**config.mk**
```make
export PLATFORM = asap7
export DESIGN_NAME = char_input_queue
export DESIGN_NICKNAME = d
export VERILOG_FILES = /design/src/rtl/char_input_queue.sv
export SDC_FILE = /design/constraint.sdc
export NUM_CORES = 1
export LEC_CHECK = 0
export ABC_AREA = 1
export ABC_CLOCK_PERIOD_IN_PS = 670
export BUFFER_PORTS_ARGS = -buffer_cell BUFx4_ASAP7_75t_R
export CAP_MARGIN = 10
export CORE_MARGIN = 1.2
export CORE_UTILIZATION = 55
export CORNER = WC
export DETAILED_ROUTE_END_ITERATION = 10
export HOLD_SLACK_MARGIN = 15.0
export PLACE_DENSITY_LB_ADDON = 0.2
export SETUP_SLACK_MARGIN = 20.0
export SLEW_MARGIN = 20
export SYNTH_ARGS = -nofsm -noshare
export SYNTH_HDL_FRONTEND = slang
export SYNTH_SLANG_ARGS = --single-unit
```
**constraint.sdc**
```tcl
# times in ps, capacitances in fF
create_clock -name clk -period 670 [get_ports clk]
set_input_delay 134 -clock clk [delete_from_list [all_inputs] [get_ports clk]]
set_output_delay 134 -clock clk [all_outputs]
set_load 3 [all_outputs]
```
**src/rtl/char_input_queue.sv**
```systemverilog
// char_input_queue
// Upstream feeder for the 7-segment animator. Synchronises the asynchronous
// character pins, converts each rising edge of the "available" strobe into a
// single push, buffers the codes in a small FIFO and presents them one at a
// time over a valid/ready handshake.
//
// Optional feature (macro CHAR_QUEUE_OVERWRITE_EN):
//   defined   - a push while full (no pop) overwrites the oldest entry
//   undefined - a push while full is dropped
//   In both builds the sticky overflow flag is set.
//
// Ports:
//   clk        system clock
//   rst_n      asynchronous active-low reset
//   ena        block enable; low freezes all queue state
//   strobe_in  async "char available" pin; rising edge requests one push
//   char_in    async character code, stable around the strobe edge
//   out_ready  consumer accepts the head entry this cycle
//   out_valid  head entry valid (queue not empty)
//   out_char   head entry code (combinational read of the head slot)
//   full       occupancy == DEPTH
//   empty      occupancy == 0
//   count      occupancy
//   overflow   sticky: a push arrived while full
module char_input_queue #(
    parameter int unsigned DEPTH       = 4,
    parameter int unsigned CHAR_W      = 7,
    parameter int unsigned SYNC_STAGES = 2
) (
    input  logic                     clk,
    input  logic                     rst_n,
    input  logic                     ena,
    input  logic                     strobe_in,
    input  logic [CHAR_W-1:0]        char_in,
    input  logic                     out_ready,
    output logic                     out_valid,
    output logic [CHAR_W-1:0]        out_char,
    output logic                     full,
    output logic                     empty,
    output logic [$clog2(DEPTH):0]   count,
    output logic                     overflow
);

    localparam int unsigned PTR_W = $clog2(DEPTH);
    localparam int unsigned CNT_W = PTR_W + 1;

    logic [SYNC_STAGES-1:0] s_sync;
    logic [CHAR_W-1:0]      d_sync [SYNC_STAGES];
    logic                   s_prev;

    logic [CHAR_W-1:0]      mem [DEPTH];
    logic [PTR_W-1:0]       wr_ptr;
    logic [PTR_W-1:0]       rd_ptr;

    logic                   push_c;
    logic                   pop_c;
    logic                   wr_en_c;
    logic [PTR_W-1:0]       wr_ptr_nxt;
    logic [PTR_W-1:0]       rd_ptr_nxt;
    logic [CNT_W-1:0]       count_nxt;
    logic                   overflow_nxt;

    // Strobe synchroniser with a parallel data pipe of equal depth so the
    // code arrives aligned with its strobe.
    always_ff @(posedge clk or negedge rst_n) begin
        if (!rst_n) begin
            s_sync <= '0;
            for (int i = 0; i < int'(SYNC_STAGES); i++) begin
                d_sync[i] <= '0;
            end
        end else begin
            s_sync    <= {s_sync[SYNC_STAGES-2:0], strobe_in};
            d_sync[0] <= char_in;
            for (int i = 1; i < int'(SYNC_STAGES); i++) begin
                d_sync[i] <= d_sync[i-1];
            end
        end
    end

    // Edge register only advances while enabled, so an edge completed during
    // ena=0 is still detected once ena returns.
    always_ff @(posedge clk or negedge rst_n) begin
        if (!rst_n) begin
            s_prev <= 1'b0;
        end else if (ena) begin
            s_prev <= s_sync[SYNC_STAGES-1];
        end
    end

    assign push_c = ena & s_sync[SYNC_STAGES-1] & ~s_prev;
    assign pop_c  = ena & out_valid & out_ready;

    // Next-state for pointers, occupancy and overflow.
    always_comb begin
        wr_en_c      = 1'b0;
        wr_ptr_nxt   = wr_ptr;
        rd_ptr_nxt   = rd_ptr;
        count_nxt    = count;
        overflow_nxt = overflow;
        if (push_c && pop_c) begin
            wr_en_c    = 1'b1;
            wr_ptr_nxt = wr_ptr + PTR_W'(1);
            rd_ptr_nxt = rd_ptr + PTR_W'(1);
        end else if (push_c && !full) begin
            wr_en_c    = 1'b1;
            wr_ptr_nxt = wr_ptr + PTR_W'(1);
            count_nxt  = count + CNT_W'(1);
        end else if (push_c) begin
            overflow_nxt = 1'b1;
`ifdef CHAR_QUEUE_OVERWRITE_EN
            // Keep the newest DEPTH characters: replace the oldest one.
            wr_en_c    = 1'b1;
            wr_ptr_nxt = wr_ptr + PTR_W'(1);
            rd_ptr_nxt = rd_ptr + PTR_W'(1);
`endif
        end else if (pop_c) begin
            rd_ptr_nxt = rd_ptr + PTR_W'(1);
            count_nxt  = count - CNT_W'(1);
        end
    end

    // Queue state and registered status flags.
    always_ff @(posedge clk or negedge rst_n) begin
        if (!rst_n) begin
            wr_ptr    <= '0;
            rd_ptr    <= '0;
            count     <= '0;
            overflow  <= 1'b0;
            full      <= 1'b0;
            empty     <= 1'b1;
            out_valid <= 1'b0;
        end else begin
            wr_ptr    <= wr_ptr_nxt;
            rd_ptr    <= rd_ptr_nxt;
            count     <= count_nxt;
            overflow  <= overflow_nxt;
            full      <= (count_nxt == CNT_W'(DEPTH));
            empty     <= (count_nxt == '0);
            out_valid <= (count_nxt != '0);
        end
    end

    // Storage is not reset; contents are don't-care while out_valid is low.
    always_ff @(posedge clk) begin
        if (wr_en_c) begin
            mem[wr_ptr] <= d_sync[SYNC_STAGES-1];
        end
    end

    assign out_char = mem[rd_ptr];

endmodule

```
# Word level (Yosys, flattened, before mapping)
# Memory sizes are Yosys's and may differ from the RTL's.
# Index checks and enable logic that the tools add are counted.
[totals] romBits=0 mem_bits_rw=28 regBits=28 latch_bits=0 memories=1 out_inout_bits=14
[mem_list] memory="mem" depth=4 width=7 rd=1 rd_clocked_by_memory_dff=0 wr=1 line_no="51" source="logic [CHAR_W-1:0] mem [DEPTH];"
[op_classes] eq_ne=3 div_mod_pow=0 mul=0 n_bitwise=7 shift=0 n_lt_le_gt_ge=0 n_addsub=4 n_reduce_logical=9 n_mux=14
[op_table] op="2-to-1 mux 2 bit" count=6
[op_table] op="2-to-1 mux 3 bit" count=4
[op_table] op="AND reduction 3 bit" count=2
[op_table] op="adder 2 x 1 -> 2 bit (second input constant)" count=2
[op_table] op="bitwise AND 1 bit" count=4
[op_table] op="2-to-1 mux 1 bit" count=4
[op_table] op="nonzero test 2 bit" count=2
[op_table] op="adder 3 x 1 -> 3 bit (second input constant)" count=1
[op_table] op="== test 3 bit (second input constant)" count=1
[op_table] op="zero test 3 bit" count=1
[op_table] op="NOT 1 bit" count=3
[op_table] op="nonzero test 3 bit" count=1
[op_table] op="subtractor 3 x 1 -> 3 bit (second input constant)" count=1
[op_table] op="logical AND 1 bit" count=2
[op_table] op="!= test 2 x 1 -> 1 bit (second input constant)" count=1
[op_table] op="!= test 2 bit (second input constant)" count=1
[op_table] op="zero test 1 bit" count=1

# Longest topological paths before layout
# Gate-level depths: netlist of the first run.
[depth] ltp_word=7 ltp_mapped=10 mapped_depth_nobuf=8

# Worst setup path before layout of the first run
# OpenSTA, ideal clock, no wires.
[synth_path] kind="reg-to-output" from="register rd_ptr[1]" to="output out_char[3]" path_buffers=1 arrival_time_ps=295.1 path_stages_with_launch=6 path_slack_ps=240.9 path_cell_list="DFFASRHQNx1 > INVx1 > BUFx2 > AO21x1 > AO21x1 > NAND2x1"
[synth_via] elab_chain_len=1
[synth_rtl] element="from (decl)" line_no="53" source="logic [PTR_W-1:0] rd_ptr;"
[synth_rtl] element="from (signal assigned)" line_no="134" source="rd_ptr <= rd_ptr_nxt;"
[synth_rtl] element="memory read (4 x 7 bit)"
[synth_rtl] element="to (decl)" line_no="37" source="output logic [CHAR_W-1:0] out_char,"
# Every way passes these cells.

# Worst setup path after layout of the first run
[layout_path] from="register rd_ptr[0]" to="output out_char[6]"
# Same word-level chain as after synthesis.

==> results of run 1 <==
[worst max-delay path: stages, from the launching register on]
cell	delay, ps
DFFASRHQNx1	142
INVx1	74
AO21x1	48
AO21x1	36
NAND2x1	19
BUFx4	39
[cell usage in the layout (no fill, tap or decap), types with 6 or more instances in the layout]
cell / count
BUFx4: 25
AO21x1: 45
DFFHQNx1: 28
OAI21x1: 33
NAND2x1: 29
XOR2x2: 6
TIEHIx1: 28
DFFASRHQNx1: 28
INVx1: 28
BUFx2: 6
[logic make-up after synthesis]
logic type                after synthesis
and+or+nand+nor                        49
AOI/OAI and AO/OA                      79
other                                   1
DFF                                    56
buffers and inverters                  42
xor gates and xnor gates                7
[layout make-up]
cell class	instances	area share, %
Timing Repair Buffer	26	6.445
Multi-Input combinational cell	135	35.12
Clock buffer	5	0.8951
Sequential cell	56	46.12
Inverter	32	3.580
Tap cell	58	4.153
Tie cell	28	3.008
Clock inverter	3	0.6803
[state kept, by name, summed over array words and instances, names as in the netlist]
register and count:
mem 28, d_sync 14, count 3, rd_ptr 2, s_sync 2, wr_ptr 2, empty 1, full 1
out_valid 1, overflow 1, s_prev 1
[per-stage QoR]
step / power (mW) / hold WS [ps] / utilization (%)
3_5_place_dp: 0.2899 / 67.74 / 63.62
4_1_cts: 0.3212 / 36.90 / 64.64
5_1_grt: 0.3324 / 30.01 / 64.64
3_3_place_gp: 0.2883 / 67.44 / 63.62
2_1_floorplan: 0.2592 / 67.23 / -
6_report: 0.3190 / 39.61 / 64.64
[routing by layer]
| layer | global-route usage, % | up-vias | routed length, um |
|---|---|---|---|
| M5 | 1.743 | 0 | 12 |
| M2 | 13.21 | 1114 | 191 |
| M3 | 11.47 | 91 | 232 |
| M1 | - | 816 | - |
| M4 | 2.411 | 16 | 44 |
| M6 | 0 | 0 | 0 |
| M7 | 0 | - | 0 |
[where the power goes]
part	internal (mW)	switching [mW]
Combinational	0.0715	0.0705
Sequential	0.121	0.0222
Clock	0.00849	0.0249
Total	0.201	0.118
[worst paths after layout]
kind	endpoint	slack (ps)
max	out_char[6]	87
min	d_sync[11]	40
max in group asynchronous	empty	547
max reg2reg	mem[2][5]	194
min reg2reg	d_sync[2]	59
min in group asynchronous	rd_ptr[0]	42
==> summary.md, run 1 <==
| Metric | Value |
|---|---|
| Pre-CTS setup slack | `around 160 ps` |
| CP endpoint kind | `primary output` |
| Share of layout cells above drive strength 1 | `roughly 19%` |
| Congestion Overflow GR | `0` |
| Drt pass-1 iters | `4` |
| Antenna viol nets, final | `0` |
| DP HPWL | `368.9 um` |
| Max-cap violations | `0` |
| WL/cell | `between 1 and 1.5 um` |
| Pwr dens | `just under 8000 mW/mm^2` |
| CTS sink cnt | `56` |
| Hold/Removal Path Class | `in2reg` |
| # DRC | `0` |
| Multi-input logic area | `~14 um^2` |
| DR vias/cell | `just under 6` |
| CTS tree | `done` |
| Worst Path Required | `between 500 and 600 ps` |
| Yosys top cell area share | `between 20 and 30%` |
| CP arrival | `449 ps` |
| Final Skew | `~11 ps` |
| Synth top area cells | `DFFASRHQNx1 29%, DFFHQNx1 23%, AO21x1 11%, OAI21x1 11%, NAND2x1 7.0%` |
| Synthesized-area fraction occupied by adder cells | `0%` |
| Root Driver | `BUFx2` |
| Tightest Pin Transition | `~220 ps` |
| Filler cells | `around 330` |
| Leading area contributor after synthesis | `DFFASRHQNx1` |
| Fin Setup TNS | `0 ps` |
| Final hold viol count | `0` |
| Final worst path period share | `86.96%` |
| DRT Wirelength | `approximately 480 um` |
| Post-synth top flop | `DFFHQNx1` |
| Final #Nets | `296` |
| CTS clock-pin slew for the worst setup and hold paths | `79 ps` |
| Peak supply drop | `1915 uV` |
| Number of cells on the worst hold path | `1` |
| Area Growth Syn to Fin | `12.98%` |
| Rel. slew slack | `31.43%` |
| Worst Path Max Fanout | `9` |
| Post-route cell area | `around 41 um^2` |
| H-tree depth | `2` |
| Outcome | `completed` |
| Largest net degree at the start of global routing | `29` |
| Hold_sp | `char_in[4]` |
| Placed Cells incl. Taps | `between 300 and 400` |
| Clk Latency, worst-skew pair | `~90 ps` |
| Crit path launch type | `flip-flop` |
| Slew Viols, Final | `0` |
| ANT cells | `0` |
| Crit path from | `rd_ptr[0]` |
| Post-synthesis register bit count | `56` |
| Fmax | `between 1500 and 2000 MHz` |
| Initial Utilization | `between 50% and 60%` |
| Crit Path Category | `reg2out` |
| Fraction of the mapped netlist area in simple logic gates | `~15%` |
| Starting DRT DRC Count | `35` |
| Bufs on Longest Clock Path | `2` |
| R2R depth | `7` |
| Worst reg2reg path startpoint | `s_prev` |
| Die Ht | `approximately 10 um` |
| First-pass GRT wire length | `between 800 and 900 um` |
| Vias in the first global route | `just under 2k` |
| PnR worst setup slack | `roughly 87 ps` |
| Post-synthesis cell count | `between 200 and 250` |
| Most instantiated cells after synthesis | `45 x AO21x1, 33 x OAI21x1, 29 x NAND2x1` |
| Register area | `~19 um^2` |
| Core Footprint | `between 60 and 70 um^2` |
| I/O Buffers | `25` |
| Cell Area, Synth | `about 36 um^2` |
| Post-synth ARST share | `50.00%` |
| Final setup vio count | `0` |
| Ports | `26` |
| Final Non-Filler Cells | `roughly 340` |
| Clock buffer count from CTS | `5` |
| XOR/XNOR share of the synthesized area | `approximately 3.1%` |
| Post-DP Area | `around 40 um^2` |
| Register area share after synthesis | `a little over half` |
| RSZ-0062 raised after global routing | `no` |
| Most frequent cell after synthesis | `AO21x1` |
| # rows | `29` |
| Largest family of logic cells by synthesized area | `compound AO/OA/AOI/OAI gates` |
| Die W | `roughly 10 um` |
| Post-CTS Resized | `0` |
| Post-synth cell types | `24` |
| Min cycle time layout | `582.6 ps` |
| Via Count | `2037` |
| Die area | `between 100 and 150 um^2` |
| YS warnings | `1` |
| Compound-Gate Fraction of Synth Area | `21.93%` |
| Mean Syn Cell Area | `approximately 0.15 um^2` |
| CTS Hold Bufs | `0` |
| Leak | `between 300 and 400 nW` |
| GP Congestion | `0.5397` |
| Total track usage | `under 10%` |
| Post-CTS setup buffers | `0` |
Note: power is estimated with default switching activity, not from simulation.
==> run 2, diff against run 1 <==
--- a/config.mk
+++ b/config.mk
@@ -15,6 +15,7 @@
 export DETAILED_ROUTE_END_ITERATION = 10
 export HOLD_SLACK_MARGIN = 15.0
 export PLACE_DENSITY_LB_ADDON = 0.2
+export RECOVER_POWER = 50
 export SETUP_SLACK_MARGIN = 20.0
 export SLEW_MARGIN = 20
 export SYNTH_ARGS = -nofsm -noshare
==> run 2 against run 1 <==
- cell count stayed put
- clock-buffer cell count is the same
- combinational power about the same
- critical path depth unchanged
- register-to-register slack better by 16 ps
- largest cell class unchanged
- worst hold slack got worse by 0.23 ps
- die area did not move
- sequential power hardly changed
- design area decreased by 0.39%
- maximum frequency is 0.16% higher
- highest routed layer unchanged
- global-route usage is the same
==> summary.md, run 2 (synthesis gave the netlist of run 1 again) <==
| Metric | Value |
|---|---|
| Bufs on Longest Clock Path | `2` |
| DRT Wirelength | `486 um` |
| Worst path bufs/invs | `2` |
| Worst Path Required | `about 540 ps` |
| Crit path launch type | `flip-flop` |
| Clock share of power | `between 10% and 20%` |
| Fmax | `approximately 1700 MHz` |
| Hold/Removal Path Class | `in2reg` |
| Pre-CTS setup slack | `between 150 and 200 ps` |
| Die W | `roughly 10 um` |
| Final Skew | `approximately 11 ps` |
| Largest net degree at the start of global routing | `29` |
| Max-cap violations | `0` |
| Post-route cell area | `approximately 41 um^2` |
| Final hold viol count | `0` |
| Final #Nets | `between 200 and 300` |
| CTS Hold Bufs | `0` |
| Top cell by count, worst path | `AO21x1` |
| WHS | `between 30 and 40 ps` |
| Register area | `between 15 and 20 um^2` |
| Hold_sp | `char_in[4]` |
| ANT cells | `0` |
| P_int | `0.2009 mW` |
| Placed Cells incl. Taps | `about 340` |
| Power Total | `between 0.3 and 0.4 mW` |
| CTS sink cnt | `56` |
| Final setup vio count | `0` |
| M2 Routed Length | `about 200 um` |
| CP endpoint kind | `primary output` |
| Worst Hold Path EP | `d_sync[11]` |
| M3 routed WL | `roughly 240 um` |
| Share of layout cells above drive strength 1 | `18.25%` |
| CP arrival | `around 450 ps` |
| Initial Utilization | `a little under three fifths` |
| CTS tree | `done` |
| CP top delay family | `flip-flops` |
| I/O Buffers | `25` |
| Fin Setup TNS | `0 ps` |
| H-tree depth | `2` |
| # rows | `29` |
| Ports | `26` |
| Clk Latency, worst-skew pair | `around 90 ps` |
| CP max-delay cell | `DFFASRHQNx1` |
| Most flops, register | `mem` |
| Slew Viols, Final | `0` |
| Final Util | `64.38%` |
| Crit Path Category | `reg2out` |
| GP Congestion | `~0.54` |
| R2R depth | `7` |
| Leak | `around 370 nW` |
| Most common cell after layout, fill and taps aside | `AO21x1` |
| Cells along the critical path | `INVx1 -> AO21x1 -> AO21x1 -> NAND2x1 -> BUFx4` |
| Outcome | `completed` |
| Peak supply drop | `~1900 uV` |
| Seq pwr share | `44.9%` |
| RSZ-0062 raised after global routing | `no` |
| Starting DRT DRC Count | `28` |
| Final worst path period share | `just under 90%` |
| Post-CTS Resized | `0` |
| Root Driver | `BUFx2` |
| Congestion Overflow GR | `0` |
| CTS clock-pin slew for the worst setup and hold paths | `around 79 ps` |
| R2R Setup Slk | `roughly 210 ps` |
| Comb pwr share | `between 40 and 50%` |
| # DRC | `0` |
| Core Footprint | `63.00 um^2` |
| Worst Path Max Fanout | `9` |
| Clock buffer count from CTS | `5` |
| Filler cells | `between 300 and 400` |
| Total track usage | `a little under 6%` |
| DR vias/cell | `between 5 and 6` |
| Final Non-Filler Cells | `~340` |
| Tightest Pin Transition | `219.1 ps` |
| Multi-input logic area | `about 14 um^2` |
| DP HPWL | `around 370 um` |
| RR Endpoint | `mem[0][6]` |
| Net Sw Frac | `around 37%` |
| Rel. slew slack | `a little under a third` |
| Worst reg2reg path startpoint | `s_prev` |
| Post-DP Area | `40.08 um^2` |
| Area Growth Syn to Fin | `12.54%` |
| Drt pass-1 iters | `3` |
| Die Ht | `~10 um` |
| Largest stage delay on the critical path | `roughly 140 ps` |
| First-pass GRT wire length | `857 um` |
| Die area | `about 110 um^2` |
| Vias in the first global route | `slightly below 2k` |
| Antenna viol nets, final | `0` |
| Pwr dens | `7867 mW/mm^2` |
| Psw | `approximately 0.12 mW` |
| Min cycle time layout | `~580 ps` |
| M4 routed WL | `roughly 42 um` |
| PnR worst setup slack | `slightly below 90 ps` |
| Commonest non-fill, non-tap cells in the layout | `45 x AO21x1, 33 x OAI21x1, 29 x NAND2x1` |
| Number of cells on the worst hold path | `1` |
| Post-CTS setup buffers | `0` |
| WL/cell | `around 1.4 um` |
| Via Count | `between 2k and 2.5k` |
| Top Registers | `mem x28, d_sync x14, count x3` |
| Largest register FFs | `28` |
run 2: area by class of cell:
class                      instances  share of cell area (%)
clock inverter                     3                  0.6830
tap                               58                   4.170
multi-input combinational        135                   34.94
tie                               28                   3.019
inverter                          32                   3.595
clock buffer                       5                  0.8986
sequential                        56                   46.30
timing repair buffer              26                   6.398
run 2: per-layer routing:
layer / global-route usage (%) / share of wire (%)
M3: 11.47 / 48
M4: 2.411 / 8.6
M5: 1.743 / 2.5
M6: 0 / 0
M2: 13.21 / 40
M7: 0 / 0
run 2: how the worst max path moves through the flow:
stage	from	slack (ps)	end	depth (start not counted)
detailed placement	ena	163	mem[2][6]	8
global placement	ena	167	mem[2][0]	8
global route	rd_ptr[0]	70	out_char[6]	5
finish	rd_ptr[0]	88	out_char[5]	5
CTS	rd_ptr[0]	84	out_char[5]	5
floorplan	rd_ptr[1]	241	out_char[3]	5
run 2: power groups by stage:
stage	combinational [mW]	sequential [mW]	clock, mW
floorplan	0.118	0.141	0
CTS	0.144	0.144	0.0340
global route	0.150	0.146	0.0360
global placement	0.142	0.146	0
finish	0.142	0.143	0.0334
detailed placement	0.143	0.147	0
==> run 3, diff against run 2 <==
--- a/config.mk
+++ b/config.mk
@@ -16,6 +16,7 @@
 export HOLD_SLACK_MARGIN = 15.0
 export PLACE_DENSITY_LB_ADDON = 0.2
 export RECOVER_POWER = 50
+export REMOVE_ABC_BUFFERS = 1
 export SETUP_SLACK_MARGIN = 20.0
 export SLEW_MARGIN = 20
 export SYNTH_ARGS = -nofsm -noshare
==> run 3 against run 2 <==
- clock-buffer cell count rose by 1
- register-to-register slack got worse by 5 ps
- sequential share of layout area fell by 0.17 points
- largest cell class unchanged
- routed wire length is 0.82% higher
- design area grew 0.36%
- highest routed layer unchanged
- critical path depth is the same
- global-route usage is 0.18 points higher
- largest power group unchanged
- first-iteration DRC count decreased by 25%
- clock skew is 0.79 ps lower
==> summary.md, run 3 (synthesis gave the netlist of run 1 again) <==
| Metric | Value |
|---|---|
| RSZ-0062 raised after global routing | `no` |
| Bufs on Longest Clock Path | `2` |
| CTS tree | `done` |
| Vias in the first global route | `between 1.5k and 2k` |
| Crit path launch type | `flip-flop` |
| CTS sink cnt | `56` |
| Area Growth Syn to Fin | `12.94%` |
| Final #Nets | `slightly below 300` |
| Die W | `10.50 um` |
| RR Endpoint | `mem[2][5]` |
| Final Util | `around 65%` |
| Die area | `around 110 um^2` |
| R2R Setup Slk | `between 200 and 250 ps` |
| DP HPWL | `between 300 and 400 um` |
| Worst Hold Path EP | `d_sync[10]` |
| Antenna viol nets, final | `0` |
| Final hold viol count | `0` |
| Tightest Pin Transition | `226.7 ps` |
| ANT cells | `0` |
| Final Skew | `about 10 ps` |
| Most flops, register | `mem` |
| # rows | `29` |
| WL/cell | `1.429 um` |
| CP arrival | `about 450 ps` |
| CP endpoint kind | `primary output` |
| CTS Hold Bufs | `0` |
| Congestion Overflow GR | `0` |
| Total track usage | `6.072%` |
| Largest net degree at the start of global routing | `29` |
| H-tree depth | `2` |
| Most common cell after layout, fill and taps aside | `AO21x1` |
| Clk Latency, worst-skew pair | `between 80 and 90 ps` |
| Largest register FFs | `28` |
| Post-CTS Resized | `0` |
| First-pass GRT wire length | `approximately 880 um` |
| Pwr dens | `~7900 mW/mm^2` |
| Worst reg2reg path startpoint | `s_prev` |
| Min cycle time layout | `approximately 580 ps` |
| Ports | `26` |
| Filler cells | `around 330` |
| I/O Buffers | `25` |
| Drt pass-1 iters | `2` |
| Root Driver | `BUFx2` |
| DR vias/cell | `approximately 5.7` |
| Multi-input logic area | `14.17 um^2` |
| Starting DRT DRC Count | `21` |
| GP Congestion | `0.5373` |
| Die Ht | `10.50 um` |
| Peak supply drop | `approximately 1800 uV` |
| Post-CTS setup buffers | `0` |
| Final setup vio count | `0` |
| Top Registers | `mem x28, d_sync x14, count x3` |
| Worst Path Max Fanout | `9` |
| Hold/Removal Path Class | `in2reg` |
| Worst Path Required | `~540 ps` |
| CTS clock-pin slew for the worst setup and hold paths | `77 ps` |
| R2R depth | `7` |
| Final worst path period share | `87.13%` |
| Fmax | `around 1700 MHz` |
| Commonest non-fill, non-tap cells in the layout | `45 x AO21x1, 33 x OAI21x1, 29 x NAND2x1` |
| DRT Wirelength | `roughly 490 um` |
| Share of layout cells above drive strength 1 | `a little under a fifth` |
| Core Footprint | `approximately 63 um^2` |
| Register area | `~19 um^2` |
| Leak | `roughly 370 nW` |
| # DRC | `0` |
| Number of cells on the worst hold path | `1` |
| Max-cap violations | `0` |
| Initial Utilization | `57.21%` |
| WHS | `~42 ps` |
| Clock buffer count from CTS | `5` |
| Slew Viols, Final | `0` |
| Via Count | `roughly 2.0k` |
| Crit Path Category | `reg2out` |
| Outcome | `completed` |
| Rel. slew slack | `between 20% and 30%` |
| Hold_sp | `char_in[3]` |
| Fin Setup TNS | `0 ps` |
-- run 3: cell count changes in the layout (fill, tap and decap cells not counted) --
cell	previous run	this run
INVx6	0	1
INVx3	1	0
BUFx10	0	1
INVx5	2	1
-- run 3: routing by layer --
layer | up-vias | GRT usage [%] | wire length [um] | share of wire, %
M7 | - | 0 | 0 | 0
M6 | 0 | 0 | 0 | 0
M1 | 817 | - | - | -
M5 | 0 | 2.236 | 19 | 3.9
M3 | 68 | 11.70 | 238 | 49
M2 | 1057 | 13.35 | 194 | 40
M4 | 17 | 2.521 | 39 | 8.0
-- run 3: where the power goes --
| group | leakage (nW) | total (mW) | switching [mW] | internal [mW] |
|---|---|---|---|---|
| registers | 157 | 0.144 | 0.0224 | 0.121 |
| clock network | 12.8 | 0.0378 | 0.0249 | 0.0129 |
| logic | 200 | 0.142 | 0.0705 | 0.0714 |
| total | 369 | 0.324 | 0.118 | 0.205 |
-- run 3: final cells by class --
| type | instances | area share [%] |
|---|---|---|
| sequential | 56 | 46.13 |
| multi-input combinational | 135 | 34.81 |
| timing repair buffer | 26 | 6.375 |
| tap | 58 | 4.155 |
| inverter | 32 | 3.582 |
| tie | 28 | 3.009 |
| clock buffer | 6 | 1.397 |
| clock inverter | 2 | 0.5372 |
-- run 3: metrics by stage --
stage | power, mW | setup WS (ps) | area, um^2 | std cells
after floorplan | 0.2535 | 192.1 | 35.76 | 251
after global placement | 0.2886 | 165.3 | 40.08 | 335
after detailed placement | 0.2904 | 156.7 | 40.08 | 335
after CTS | 0.3262 | 79.07 | 40.87 | 343
after global routing | 0.3374 | 61.23 | 40.71 | 343
final | 0.3236 | 86.21 | 40.71 | 343
-- run 3: critical path: stages (launching register included) --
cell and delay [ps]:
DFFASRHQNx1 141, INVx1 75, AO21x1 47, AO21x1 36, NAND2x1 21, BUFx4 40
-- run 3: how the worst max path moves through the flow --
stage,slack [ps],to,cells after the start,start
2_1_floorplan,192,out_char[0],4,rd_ptr[1]
3_3_place_gp,165,mem[2][3],8,ena
3_5_place_dp,157,mem[2][3],8,ena
4_1_cts,79,out_char[3],5,rd_ptr[0]
5_1_grt,61,out_char[3],5,rd_ptr[0]
6_report,86,out_char[2],5,rd_ptr[0]
